The PDK used here is ASAP7 with modified .lib files: the timing, capacitance and power values were changed, while the .lef, .gds and wire RC files are unchanged. All results below are for the modified .lib, and differ from what the original PDK gives.

`src/rtl/serializador_pkg.sv`:
```
// Shared definitions for the serializer: counter sizing helper,
// default idle word and the shifter load-source encoding.
package serializador_pkg;

   localparam logic [9:0] SER_IDLE_WORD = 10'h17C;

   typedef enum logic [1:0] {
      LOAD_IDLE,
      LOAD_HOLD,
      LOAD_BYPASS
   } load_sel_t;

   // Ceil-log2 with a floor of 1 so a counter always has at least one bit.
   function automatic int ser_clog2(input int n);
      int r;
      r = 0;
      for (int i = 0; i < 31; i++) begin
         if ((1 << i) < n) r = i + 1;
      end
      return (r < 1) ? 1 : r;
   endfunction

endpackage

```
`src/rtl/ser_shift_reg.sv`:
```
// Parallel-load shifter; next_bit is the bit that goes on the line after
// the current one, in the transmit order selected by MSB_FIRST.
module ser_shift_reg #(
   parameter int                DATA_W     = 10,
   parameter bit                MSB_FIRST  = 1'b0,
   parameter logic [DATA_W-1:0] RESET_WORD = '0
) (
   input  logic              clk,
   input  logic              rst_n,
   input  logic              load,
   input  logic              shift,
   input  logic [DATA_W-1:0] din,
   output logic              next_bit
);

   logic [DATA_W-1:0] sh;

   always_ff @(posedge clk or negedge rst_n) begin
      if (!rst_n) begin
         sh <= RESET_WORD;
      end else if (load) begin
         sh <= din;
      end else if (shift) begin
         sh <= MSB_FIRST ? {sh[DATA_W-2:0], 1'b0} : {1'b0, sh[DATA_W-1:1]};
      end
   end

   assign next_bit = MSB_FIRST ? sh[DATA_W-2] : sh[1];

endmodule

```
`src/rtl/serializador_param.sv`:
```
// Parallel-to-serial converter with a one-word holding buffer and idle fill.
// Define SER_PARITY_EN to append an even-parity bit to every frame.
module serializador_param
   import serializador_pkg::*;
#(
   parameter int          DATA_W    = 10,
   parameter bit          MSB_FIRST = 1'b0,
   parameter logic [63:0] IDLE_WORD = 64'(SER_IDLE_WORD)
) (
   input  logic              clk,
   input  logic              rst_n,
   input  logic [DATA_W-1:0] in_data,
   input  logic              in_valid,
   output logic              in_ready,
   output logic              ser_out,
   output logic              frame_start,
   output logic              data_frame
);

`ifdef SER_PARITY_EN
   localparam int FRAME_LEN = DATA_W + 1;
`else
   localparam int FRAME_LEN = DATA_W;
`endif
   localparam int                CNT_W = ser_clog2(FRAME_LEN);
   localparam logic [DATA_W-1:0] IDLE  = IDLE_WORD[DATA_W-1:0];

   logic [CNT_W-1:0]  cnt;
   logic              frame_end;
   logic [DATA_W-1:0] hold;
   logic              hold_full;
   load_sel_t         load_sel;
   logic [DATA_W-1:0] load_word;
   logic              first_bit;
   logic              next_bit;

   assign frame_end = (cnt == CNT_W'(FRAME_LEN - 1));
   assign in_ready  = rst_n && (!hold_full || frame_end);

   // A buffered word always wins over the bypass path so order is preserved.
   always_comb begin
      load_sel = LOAD_IDLE;
      if (hold_full) begin
         load_sel = LOAD_HOLD;
      end else if (in_valid) begin
         load_sel = LOAD_BYPASS;
      end
   end

   always_comb begin
      case (load_sel)
         LOAD_HOLD:   load_word = hold;
         LOAD_BYPASS: load_word = in_data;
         default:     load_word = IDLE;
      endcase
   end

   assign first_bit = MSB_FIRST ? load_word[DATA_W-1] : load_word[0];

   ser_shift_reg #(
      .DATA_W     (DATA_W),
      .MSB_FIRST  (MSB_FIRST),
      .RESET_WORD (IDLE)
   ) u_shift (
      .clk      (clk),
      .rst_n    (rst_n),
      .load     (frame_end),
      .shift    (!frame_end),
      .din      (load_word),
      .next_bit (next_bit)
   );

`ifdef SER_PARITY_EN
   // Parity is captured at load time because the shifter loses bits as it shifts.
   logic par;

   always_ff @(posedge clk or negedge rst_n) begin
      if (!rst_n) begin
         par <= 1'b0;
      end else if (frame_end) begin
         par <= ^load_word;
      end
   end
`endif

   always_ff @(posedge clk or negedge rst_n) begin
      if (!rst_n) begin
         cnt         <= CNT_W'(FRAME_LEN - 1);
         ser_out     <= 1'b0;
         frame_start <= 1'b0;
         data_frame  <= 1'b0;
      end else if (frame_end) begin
         cnt         <= '0;
         ser_out     <= first_bit;
         frame_start <= 1'b1;
         data_frame  <= (load_sel != LOAD_IDLE);
      end else begin
         cnt         <= cnt + CNT_W'(1);
         frame_start <= 1'b0;
`ifdef SER_PARITY_EN
         ser_out     <= (cnt == CNT_W'(DATA_W - 1)) ? par : next_bit;
`else
         ser_out     <= next_bit;
`endif
      end
   end

   // On a frame boundary with the buffer draining, a new word refills it at once.
   always_ff @(posedge clk or negedge rst_n) begin
      if (!rst_n) begin
         hold      <= '0;
         hold_full <= 1'b0;
      end else if (frame_end) begin
         if (hold_full) begin
            hold_full <= in_valid;
            if (in_valid) hold <= in_data;
         end
      end else if (in_valid && !hold_full) begin
         hold      <= in_data;
         hold_full <= 1'b1;
      end
   end

endmodule

```
`config.mk`:
```
export PLATFORM = asap7
export DESIGN_NAME = serializador_param
export DESIGN_NICKNAME = d
export VERILOG_FILES = /design/src/rtl/serializador_pkg.sv /design/src/rtl/ser_shift_reg.sv /design/src/rtl/serializador_param.sv
export SDC_FILE = /design/constraint.sdc
export NUM_CORES = 1
export LEC_CHECK = 0
export ABC_AREA = 1
export BUFFER_PORTS_ARGS = -buffer_cell BUFx4_ASAP7_75t_R
export CAP_MARGIN = 40
export CORE_MARGIN = 2.5
export CORE_UTILIZATION = 52
export CORNER = TC
export CTS_CLUSTER_DIAMETER = 5
export CTS_CLUSTER_SIZE = 24
export DETAILED_ROUTE_END_ITERATION = 12
export PLACE_DENSITY_LB_ADDON = 0.15
export SLEW_MARGIN = 0
export SYNTH_ARGS = -nofsm -noshare
export SYNTH_HDL_FRONTEND = slang
export SYNTH_SLANG_ARGS = --single-unit
export TC_NLDM_LIB_FILES = /design/modified/asap7sc7p5t_AO_RVT_TT_nldm_211120.lib /design/modified/asap7sc7p5t_INVBUF_RVT_TT_nldm_220122.lib /design/modified/asap7sc7p5t_OA_RVT_TT_nldm_211120.lib /design/modified/asap7sc7p5t_SIMPLE_RVT_TT_nldm_211120.lib /design/modified/asap7sc7p5t_SEQ_RVT_TT_nldm_220123.lib
```
`constraint.sdc`:
```
# times in ps, capacitances in fF
create_clock -name clk -period 730 [get_ports clk]
set_input_delay 73 -clock clk [delete_from_list [all_inputs] [get_ports clk]]
set_output_delay 73 -clock clk [all_outputs]
set_load 1 [all_outputs]
```
`asap7_excerpts/config.mk`:
```
# From asap7/config.mk (excerpt)
# The design's config.mk overrides what is set with ?=.
export DONT_USE_CELLS          = *x1p*_ASAP7* *xp*_ASAP7*
export DONT_USE_CELLS          += SDF* ICG*
export MIN_ROUTING_LAYER       ?= M2
export MIN_CLK_ROUTING_LAYER   ?= M4
export MAX_ROUTING_LAYER       ?= M7
```
`asap7_excerpts/tech.lef`:
```
# From asap7/lef/asap7_tech_1x_201209.lef (excerpt)
LAYER M2
  TYPE ROUTING ;
  DIRECTION HORIZONTAL ;
  WIDTH 0.018 ;
  PITCH 0.045 0.036 ;
END M2
LAYER M3
  TYPE ROUTING ;
  DIRECTION VERTICAL ;
  PITCH 0.036 ;
  WIDTH 0.018 ;
END M3
LAYER M4
  TYPE ROUTING ;
  DIRECTION HORIZONTAL ;
  PITCH 0.048 ;
  WIDTH 0.024 ;
END M4
LAYER M5
  TYPE ROUTING ;
  DIRECTION VERTICAL ;
  PITCH 0.048 ;
  WIDTH 0.024 ;
END M5
LAYER M6
  TYPE ROUTING ;
  DIRECTION HORIZONTAL ;
  PITCH 0.064 ;
  WIDTH 0.032 ;
END M6
LAYER M7
  TYPE ROUTING ;
  DIRECTION VERTICAL ;
  PITCH 0.064 ;
  WIDTH 0.032 ;
  TYPE ROUTING ;
  DIRECTION VERTICAL ;
END M7
# From asap7/lef/asap7sc7p5t_28_R_1x_220121a.lef (excerpt)
SITE asap7sc7p5t
  CLASS CORE ;
  SIZE 0.054 BY 0.270 ;
END asap7sc7p5t
```
`asap7_excerpts/setRC.tcl`:
```
# From asap7/setRC.tcl (excerpt)
# kohm/um and fF/um, for estimates until the routed wires are extracted.
set_layer_rc -layer M2 -resistance 4.62311E-02 -capacitance 1.84542E-01
set_layer_rc -layer M3 -resistance 3.63251E-02 -capacitance 1.53955E-01
set_layer_rc -layer M4 -resistance 2.03083E-02 -capacitance 1.89434E-01
set_layer_rc -layer M5 -resistance 1.93005E-02 -capacitance 1.71593E-01
set_layer_rc -layer M6 -resistance 1.18619E-02 -capacitance 1.76146E-01
set_layer_rc -layer M7 -resistance 1.25311E-02 -capacitance 1.47030E-01
set_wire_rc -signal -resistance 3.23151E-02 -capacitance 1.73323E-01
set_wire_rc -clock -resistance 5.13971E-02 -capacitance 1.44549E-01
```
`asap7_excerpts/modified/cells.lib`:
```
/* modified .lib (not the original values) */
/* An excerpt, not the whole library; the values are the modified ones that the flow read. Cells:
   for some kinds of gate, the type with the most total area after synthesis. It also covers part of
   the worst setup path after synthesis. Delay tables are given for some arcs of that path, cut to
   the rows and columns near its slews and loads. The other tables are samples, cut to their first
   index points. Units and nominal conditions, the same in each file, are given once. Other cells,
   attributes and tables are omitted. */
/* /design/modified/asap7sc7p5t_AO_RVT_TT_nldm_211120.lib (modified) */
library (asap7sc7p5t_AO_RVT_TT_nldm_211120) {
  delay_model : table_lookup;
  capacitive_load_unit (1,ff);
  leakage_power_unit : "1pW";
  time_unit : "1ps";
  voltage_unit : "1V";
  input_threshold_pct_fall : 50;
  input_threshold_pct_rise : 50;
  nom_voltage : 0.7;
  output_threshold_pct_fall : 50;
  output_threshold_pct_rise : 50;
  slew_lower_threshold_pct_fall : 10;
  slew_lower_threshold_pct_rise : 10;
  slew_upper_threshold_pct_fall : 90;
  slew_upper_threshold_pct_rise : 90;
  lu_table_template (delay_template_7x7_x1) {
    variable_1 : input_net_transition;
    variable_2 : total_output_net_capacitance;
  }
  power_lut_template (power_template_7x7_x1) {
    variable_1 : input_transition_time;
    variable_2 : total_output_net_capacitance;
  }
  cell (AOI21x1_ASAP7_75t_R) {
    area : 0.11664;
    leakage_power () {
      value : 187.899;
    }
    pin (Y) {
      direction : output;
      function : "(!A1 * !B) + (!A2 * !B)";
      timing () {
        related_pin : "A1";
        timing_sense : negative_unate;
        timing_type : combinational;
        cell_rise (delay_template_7x7_x1) {
          index_1 ("5, 10, 20");
          index_2 ("0.36, 0.72, 1.44");
          values ( \
            "10.8557, 12.8858, 16.7867", \
            "12.5127, 14.5236, 18.4478", \
            "14.985, 17.4058, 21.7667" \
          );
        }
      }
      internal_power () {
        related_pin : "B";
        when : "(!A1 * !A2)";
        rise_power (power_template_7x7_x1) {
          index_1 ("5, 10");
          index_2 ("0.36, 0.72, 1.44");
          values ( \
            "0.327218, 0.332309, 0.338522", \
            "0.319806, 0.326139, 0.331868" \
          );
        }
      }
    }
    pin (A1) {
      direction : input;
      capacitance : 1.00127;
    }
    pin (A2) {
      direction : input;
      capacitance : 0.86696;
    }
    pin (B) {
      direction : input;
      capacitance : 1.02093;
    }
  }
}
/* /design/modified/asap7sc7p5t_INVBUF_RVT_TT_nldm_220122.lib (modified) */
library (asap7sc7p5t_INVBUF_RVT_TT_nldm_211120) {
  lu_table_template (delay_template_7x7_x1) {
    variable_1 : input_net_transition;
    variable_2 : total_output_net_capacitance;
  }
  cell (BUFx4f_ASAP7_75t_R) {
    area : 0.11664;
    leakage_power () {
      value : 267.395;
    }
    pin (Y) {
      direction : output;
      function : "A";
      timing () {
        related_pin : "A";
        timing_sense : positive_unate;
        timing_type : combinational;
        cell_rise (delay_template_7x7_x1) {
          index_1 ("5, 10");
          index_2 ("2.88, 5.76, 11.52");
          values ( \
            "21.0582, 25.2417, 32.975", \
            "23.22, 27.4774, 35.2197" \
          );
        }
      }
    }
    pin (A) {
      direction : input;
      capacitance : 1.03432;
    }
  }
  cell (INVx1_ASAP7_75t_R) {
    area : 0.04374;
    leakage_power () {
      value : 72.6455;
    }
    pin (Y) {
      direction : output;
      function : "!A";
    }
    pin (A) {
      direction : input;
      capacitance : 0.533138;
    }
  }
  cell (INVx3_ASAP7_75t_R) {
    area : 0.0729;
    pin (Y) {
      direction : output;
      function : "!A";
      timing () {
        related_pin : "A";
        timing_sense : negative_unate;
        timing_type : combinational;
        cell_rise (delay_template_7x7_x1) {
          index_1 ("40, 80");
          index_2 ("1.44, 2.88");
          values ( \
            "15.9545, 21.0115", \
            "21.4198, 28.4091" \
          );
        }
      }
    }
    pin (A) {
      direction : input;
      capacitance : 1.5195;
    }
  }
  cell (INVx6_ASAP7_75t_R) {
    area : 0.11664;
    pin (Y) {
      direction : output;
      function : "!A";
      timing () {
        related_pin : "A";
        timing_sense : negative_unate;
        timing_type : combinational;
        cell_fall (delay_template_7x7_x1) {
          index_1 ("20, 40, 80, 160");
          index_2 ("5.76, 11.52");
          values ( \
            "13.5364, 18.5817", \
            "17.8445, 24.6839", \
            "23.3969, 32.9037", \
            "30.4534, 43.483" \
          );
        }
      }
    }
    pin (A) {
      direction : input;
      capacitance : 2.9949;
    }
  }
}
/* /design/modified/asap7sc7p5t_OA_RVT_TT_nldm_211120.lib (modified) */
library (asap7sc7p5t_OA_RVT_TT_nldm_211120) {
  lu_table_template (delay_template_7x7_x1) {
    variable_1 : input_net_transition;
    variable_2 : total_output_net_capacitance;
  }
  cell (OA21x2_ASAP7_75t_R) {
    area : 0.10206;
    leakage_power () {
      value : 179.6;
    }
    pin (Y) {
      direction : output;
      function : "(A1 * B) + (A2 * B)";
      timing () {
        related_pin : "A1";
        timing_sense : positive_unate;
        timing_type : combinational;
        cell_fall (delay_template_7x7_x1) {
          index_1 ("20, 40");
          index_2 ("1.44, 2.88");
          values ( \
            "44.501, 50.0921", \
            "51.9045, 57.5343" \
          );
        }
      }
    }
    pin (A1) {
      direction : input;
      capacitance : 0.465935;
    }
    pin (A2) {
      direction : input;
      capacitance : 0.491308;
    }
    pin (B) {
      direction : input;
      capacitance : 0.481029;
    }
  }
}
/* /design/modified/asap7sc7p5t_SIMPLE_RVT_TT_nldm_211120.lib (modified) */
library (asap7sc7p5t_SIMPLE_RVT_TT_nldm_211120) {
  lu_table_template (delay_template_7x7_x1) {
    variable_1 : input_net_transition;
    variable_2 : total_output_net_capacitance;
  }
  power_lut_template (power_template_7x7_x1) {
    variable_1 : input_transition_time;
    variable_2 : total_output_net_capacitance;
  }
  cell (AND2x2_ASAP7_75t_R) {
    area : 0.08748;
    leakage_power () {
      value : 170.756;
    }
    pin (Y) {
      direction : output;
      function : "(A * B)";
      timing () {
        related_pin : "A";
        timing_sense : positive_unate;
        timing_type : combinational;
        cell_rise (delay_template_7x7_x1) {
          index_1 ("5, 10, 20");
          index_2 ("1.44, 2.88");
          values ( \
            "27.274, 32.3033", \
            "28.9741, 33.9883", \
            "32.2144, 37.2199" \
          );
        }
      }
    }
    pin (A) {
      direction : input;
      capacitance : 0.372161;
    }
    pin (B) {
      direction : input;
      capacitance : 0.405268;
    }
  }
  cell (MAJx3_ASAP7_75t_R) {
    area : 0.1458;
    leakage_power () {
      value : 307.273;
    }
    pin (Y) {
      direction : output;
      function : "(A * B) + (A * C) + (B * C)";
      timing () {
        related_pin : "A";
        timing_sense : positive_unate;
        timing_type : combinational;
        cell_rise (delay_template_7x7_x1) {
          index_1 ("5, 10, 20");
          index_2 ("1.44, 2.88, 5.76");
          values ( \
            "39.3148, 44.3412, 52.6011", \
            "41.7233, 46.744, 54.9972", \
            "47.0979, 52.102, 60.338" \
          );
        }
      }
    }
    pin (A) {
      direction : input;
      capacitance : 0.567167;
    }
    pin (B) {
      direction : input;
      capacitance : 1.07238;
    }
    pin (C) {
      direction : input;
      capacitance : 0.910605;
    }
  }
  cell (NAND2x2_ASAP7_75t_R) {
    area : 0.1458;
    pin (Y) {
      direction : output;
      function : "(!A) + (!B)";
      timing () {
        related_pin : "B";
        timing_sense : negative_unate;
        timing_type : combinational;
        cell_rise (delay_template_7x7_x1) {
          index_1 ("20, 40, 80, 160");
          index_2 ("5.76, 11.52");
          values ( \
            "36.4822, 54.957", \
            "48.1314, 67.2189", \
            "65.4552, 89.6045", \
            "89.9638, 123.88" \
          );
        }
      }
    }
    pin (A) {
      direction : input;
      capacitance : 1.67218;
    }
    pin (B) {
      direction : input;
      capacitance : 1.77438;
    }
  }
  cell (NAND3x2_ASAP7_75t_R) {
    area : 0.2916;
    leakage_power () {
      value : 217.593;
    }
    pin (Y) {
      direction : output;
      function : "(!A) + (!B) + (!C)";
    }
    pin (A) {
      direction : input;
      capacitance : 2.30014;
    }
    pin (B) {
      direction : input;
      capacitance : 2.2484;
    }
    pin (C) {
      direction : input;
      capacitance : 2.07466;
    }
  }
  cell (NOR2x2_ASAP7_75t_R) {
    area : 0.1458;
    leakage_power () {
      value : 213.364;
    }
    pin (Y) {
      direction : output;
      function : "(!A * !B)";
      timing () {
        related_pin : "B";
        timing_sense : negative_unate;
        timing_type : combinational;
        cell_fall (delay_template_7x7_x1) {
          index_1 ("10, 20, 40");
          index_2 ("2.88, 5.76");
          values ( \
            "16.3977, 23.2656", \
            "21.0724, 28.2234", \
            "27.8355, 37.1433" \
          );
        }
      }
      internal_power () {
        related_pin : "B";
        rise_power (power_template_7x7_x1) {
          index_1 ("5, 10");
          index_2 ("1.44, 2.88");
          values ( \
            "0.510788, 0.517572", \
            "0.498621, 0.510603" \
          );
        }
      }
    }
    pin (A) {
      direction : input;
      capacitance : 1.42878;
    }
    pin (B) {
      direction : input;
      capacitance : 1.51761;
    }
  }
  cell (TIEHIx1_ASAP7_75t_R) {
    area : 0.04374;
    leakage_power () {
      value : 0.754076;
    }
    pin (H) {
      direction : output;
      function : "1";
    }
  }
  cell (XOR2x2_ASAP7_75t_R) {
    area : 0.16038;
    leakage_power () {
      value : 282.368;
    }
    pin (Y) {
      direction : output;
      function : "(A * !B) + (!A * B)";
      timing () {
        related_pin : "A";
        timing_sense : positive_unate;
        timing_type : combinational;
        when : "!B";
        cell_rise (delay_template_7x7_x1) {
          index_1 ("5, 10, 20");
          index_2 ("1.44, 2.88");
          values ( \
            "25.757, 30.1253", \
            "27.1058, 31.4711", \
            "29.6069, 33.9518" \
          );
        }
      }
    }
    pin (A) {
      direction : input;
      capacitance : 0.764295;
    }
    pin (B) {
      direction : input;
      capacitance : 0.806786;
    }
  }
}
/* /design/modified/asap7sc7p5t_SEQ_RVT_TT_nldm_220123.lib (modified) */
library (asap7sc7p5t_SEQ_RVT_TT_nldm_220123) {
  lu_table_template (delay_template_7x7) {
    variable_1 : input_net_transition;
    variable_2 : total_output_net_capacitance;
  }
  power_lut_template (passive_power_template_7x1) {
    variable_1 : input_transition_time;
  }
  cell (DFFASRHQNx1_ASAP7_75t_R) {
    area : 0.37908;
    leakage_power () {
      value : 340.495;
    }
    pin (QN) {
      direction : output;
      function : "IQN";
      timing () {
        related_pin : "CLK";
        timing_sense : non_unate;
        timing_type : rising_edge;
        cell_fall (delay_template_7x7) {
          index_1 ("5, 10");
          index_2 ("2.88, 5.76");
          values ( \
            "110.907, 133.065", \
            "113.76, 135.918" \
          );
        }
      }
    }
    pin (CLK) {
      direction : input;
      capacitance : 0.481415;
      internal_power () {
        when : "(!D * !RESETN * !SETN * !QN)";
        rise_power (passive_power_template_7x1) {
          index_1 ("5, 10, 20");
          values ( \
            "0.304396, 0.301083, 0.29552" \
          );
        }
      }
    }
    pin (D) {
      direction : input;
      capacitance : 0.584146;
    }
    pin (RESETN) {
      direction : input;
      capacitance : 0.769382;
    }
    pin (SETN) {
      direction : input;
      capacitance : 1.12263;
    }
    ff (IQN,IQNN) {
      clear : "!SETN";
      clocked_on : "CLK";
      next_state : "!D";
      preset : "!RESETN";
    }
  }
}
```
(results with the modified .lib)
======== The excerpt's cells in the synthesized netlist ========
cells by type
  cell              number  total area (um^2)
  DFFASRHQNx1       27      10.235
  AOI21x1           20      2.333
  NOR2x2            12      1.750
  INVx1             25      1.094
  BUFx4f            3       0.350
  NAND3x2           1       0.292
  AND2x2            3       0.262
  OA21x2            2       0.204
  XOR2x2            1       0.160
  MAJx3             1       0.146
  NAND2x2           1       0.146
  INVx6             1       0.117
  INVx3             1       0.073
  TIEHIx1           1       0.044
  other types (12)  48      6.036
  total             147     23.241

======== Slew, load and delay along the worst setup path after synthesis ========
No wires, ideal clock.
start of the path
  path kind ............................... reg-to-output
  launch clock arrival .................... 0.0 ps
arc by arc
  cell         pins     edges       slew at the input (ps)  output load (fF)  cell delay (ps)  arrival at the output (ps)
  DFFASRHQNx1  CLK->QN  rise->fall  0.0                     3.92              116.1            116.1
  INVx3        A->Y     fall->rise  73.9                    1.52              20.9             137.0
  NOR2x2       B->Y     rise->fall  24.6                    4.61              27.2             164.2
  NAND2x2      B->Y     fall->rise  51.6                    6.98              57.5             221.8
  INVx6        A->Y     rise->fall  70.8                    9.12              27.3             249.1
  OA21x2       A1->Y    fall->fall  31.3                    1.00              47.0             296.1
at the end point
  arrival time ............................ 296.1 ps
  data required time ...................... 657.0 ps
  slack ................................... 360.9 ps

(results with the modified .lib)
==> qor.yml <==
sta:
  holdWs_ps: 9.973
  setup_slack_ps: 167.8
  worst_slew_pin_slew_ps: 167.0
  period_share_pct: 77.02
  fmax_mhz: 1779
  period_needed_ps: 562.2
  hold_violations: 0
  rsz0062_at_grt: "no"
  fin_tns_setup_ps: 0
  slew_viol_final: 0
  setup_viol: 0
  clock_skew_ps: 5.793
  relSlewSlack_pct: 47.82
global_routing:
  grt_overflow: 0
  grt_pass1_vias: 1285
  grt_max_degree: 29
  grt.total_usage_pct: 3.435
  grt_pass1_wl_um: 607
setup_path:
  slowest_delay_ps: 128
  cp_max_fo: 14
  crit_family: "compound AO/OA/AOI/OAI gates"
  path_class: "reg2reg"
  crit_chain: "INVx2 -> NOR2x1 -> AOI21x1 -> INVx2 -> AOI21x1 -> NOR2x2"
  crit_required_ps: 768
  end_kind: "register"
  startpoint_type: "register"
  crit_arrival_ps: 600
  cp.buffers_inverters: 2
  cp_slowest_cell: "DFFASRHQNx1"
status:
  status: "finished, final reports clean"
routing:
  wl_per_cell_um: 1.534
  vias: 1318
  vias_per_cell: 5.538
  dr.first_iter.drc_count: 38
  drtPass1Iterations: 2
  drtAntennaViolNets: 0
  drc: 0
  routed_wl_um: 365
placed_design:
  io_buffers: 16
  place_congestion: 0.4868
  post-place-ws_ps: 178.6
  dp.final_hpwl_um: 300.8
  postPlaceCellArea_um2: 26.80
floorplanning:
  die_x_um: 11.69
  die_h_um: 11.69
  rows: 24
  die_area_um2: 136.5
  core_area_um2: 43.04
  start_util_pct: 54.00
  io_pins: 17
synth:
  postSynthCellCount: 147
  ys_seq_area_share_pct: 44.04
  synth.cell_area_um2: 23.24
  ys_warn_count: 1
  syn_area_per_cell_um2: 0.1581
  ys_seq_elements: 27
  synthDistinctLibCells: 26
pwr:
  power.density_mw_per_mm2: 2906
  ir_worst_vdd_mv: 0.6481
  p_leak_nw: 21.44
  p_total_mw: 0.07885
worst_hold_path:
  hp-class: "in2async"
cts:
  cts_buffer_depth: 2
  cts_tree: "done"
  clk-insertion-delay-late_ps: 66
  postCtsSetupRepairBufs: 0
  cts.htree.levels: 1
  cts_sinks: 27
  cts_buffers: 3
  clkTransAtPathRegs_ps: 57
  cts_root_buf: "BUFx2"
cells_and_area:
  syn2layout_area_growth_pct: 16.75
  drive_above_1_share_pct: 28.95
  antennaDiodeCount: 0
  n_fill_cell: 232
  nets: 204
  stdcell_area_um2: 27.13
job:
  cap_violations: 0
==> final timing paths <==
check | start | to | slack [ps] | depth (start not counted)
worst min register to register | data_frame | data_frame | 91 | 1
max in group asynchronous | rst_n | cnt[0] | 634 | 2
worst min-delay path | rst_n | hold[4] | 10 | 2
worst max-delay path | hold_full | hold[7] | 168 | 6
min in group clk | in_data[7] | u_shift.sh[7] | 24 | 3
worst max register to register | hold_full | hold[7] | 168 | 6
==> cell usage after synthesis <==
library cell  number  area (um^2)
NOR3x1            10        1.604
TIEHIx1            1      0.04374
XOR2x2             1       0.1604
INVx6              1       0.1166
AND2x2             3       0.2624
AOI21x1           20        2.333
DFFASRHQNx1       27        10.24
BUFx12f            1       0.2624
NAND2x1            3       0.2624
OA21x2             2       0.2041
NOR2x2            12        1.750
MAJx3              1       0.1458
AO22x1             1       0.1312
INVx2              7       0.4082
NAND2x2            1       0.1458
AND3x1             1      0.08748
BUFx4f             3       0.3499
NAND3x2            1       0.2916
NOR3x2             2       0.5832
INVx1             25        1.094
AOI22x1           10        1.458
INVx4              1      0.08748
INVx3              1      0.07290
AND2x6             1       0.1750
AND3x2             1       0.1021
NOR2x1            10       0.8748
==> where the power goes <==
| group | total (mW) | internal [mW] | switching (mW) | leakage, nW |
|---|---|---|---|---|
| registers | 0.0426 | 0.0413 | 0.00128 | 5.56 |
| logic | 0.0195 | 0.00942 | 0.0101 | 15.6 |
| clock network | 0.0167 | 0.00388 | 0.0128 | 0.237 |
| total | 0.0789 | 0.0546 | 0.0242 | 21.4 |
==> worst register-to-register path, stage by stage (launching register included) <==
cell and delay [ps]:
DFFASRHQNx1 128, INVx2 56, NOR2x1 102, AOI21x1 107
INVx2 81, AOI21x1 38, NOR2x2 21
==> cells by family (layout without fill, tap and decap cells) <==
| group | after synthesis | after routing | share of synthesized area [%] |
|---|---|---|---|
| other cells | 1 | 27 | 0.1882 |
| fa+ha+maj | 1 | 1 | 0.6274 |
| simple gates | 45 | 45 | 26.41 |
| buf+inv | 39 | 56 | 10.29 |
| compound gates | 33 | 33 | 17.75 |
| xor+xnor | 1 | 1 | 0.6901 |
| flops | 27 | 27 | 44.04 |
==> routing by layer <==
metal  routed length (um)  vias up  share of wire [%]  GRT usage [%]
M3                    182       55                 50          6.502
M2                    128      731                 35          7.377
M4                     32       15                8.8          1.412
M5                     21        0                5.8          1.472
M1                      -      517                  -              -
M6                      0        0                  0              0
M7                      0        -                  0              0
==> per-stage QoR <==
step | cells | utilization, %
CTS | 238 | 63.04
global route | 238 | 63.04
global placement | 233 | 62.26
finish | 238 | 63.04
detailed placement | 233 | 62.26
floorplan | 173 | -
==> flip-flops by register name (all words and copies together) (netlist names) <==
| name | count |
|---|---|
| frame_start | 1 |
| data_frame | 1 |
| hold_full | 1 |
| u_shift.sh | 10 |
| cnt | 4 |
| hold | 10 |
==> cell type report <==
| cell class | count | area, um^2 | share of cell area, % |
|---|---|---|---|
| clock buffer | 3 | 0.2187 | 0.8060 |
| clock inverter | 1 | 0.04374 | 0.1612 |
| timing repair buffer | 17 | 1.706 | 6.287 |
| sequential | 27 | 10.24 | 37.72 |
| inverter | 35 | 1.779 | 6.556 |
| tap | 48 | 1.400 | 5.159 |
| multi-input combinational | 80 | 10.57 | 38.96 |
| tie | 27 | 1.181 | 4.352 |
==> timing repair <==
item | in CTS | in global routing
hold buffers | 1 | 0
endpoints found under the hold margin | 19 | 0
resized for setup | 0 | 0
==> placed cells by master (no fill, tap or decap) <==
cell type,n
DFFASRHQNx1,27
TIEHIx1,27
INVx1,26
AOI21x1,20
BUFx4,16
NOR2x2,12
NOR2x1,10
AOI22x1,10
NOR3x1,10
INVx2,7
BUFx2,4
NAND2x1,3
AND2x2,3
OA21x2,2
NOR3x2,2
INVx4,1
XOR2x2,1
INVx3,1
NAND2x2,1
INVx6,1
AND3x2,1
AO22x1,1
AND2x6,1
AND3x1,1
NAND3x2,1
MAJx3,1
Note: power is estimated with default switching activity, not from simulation.
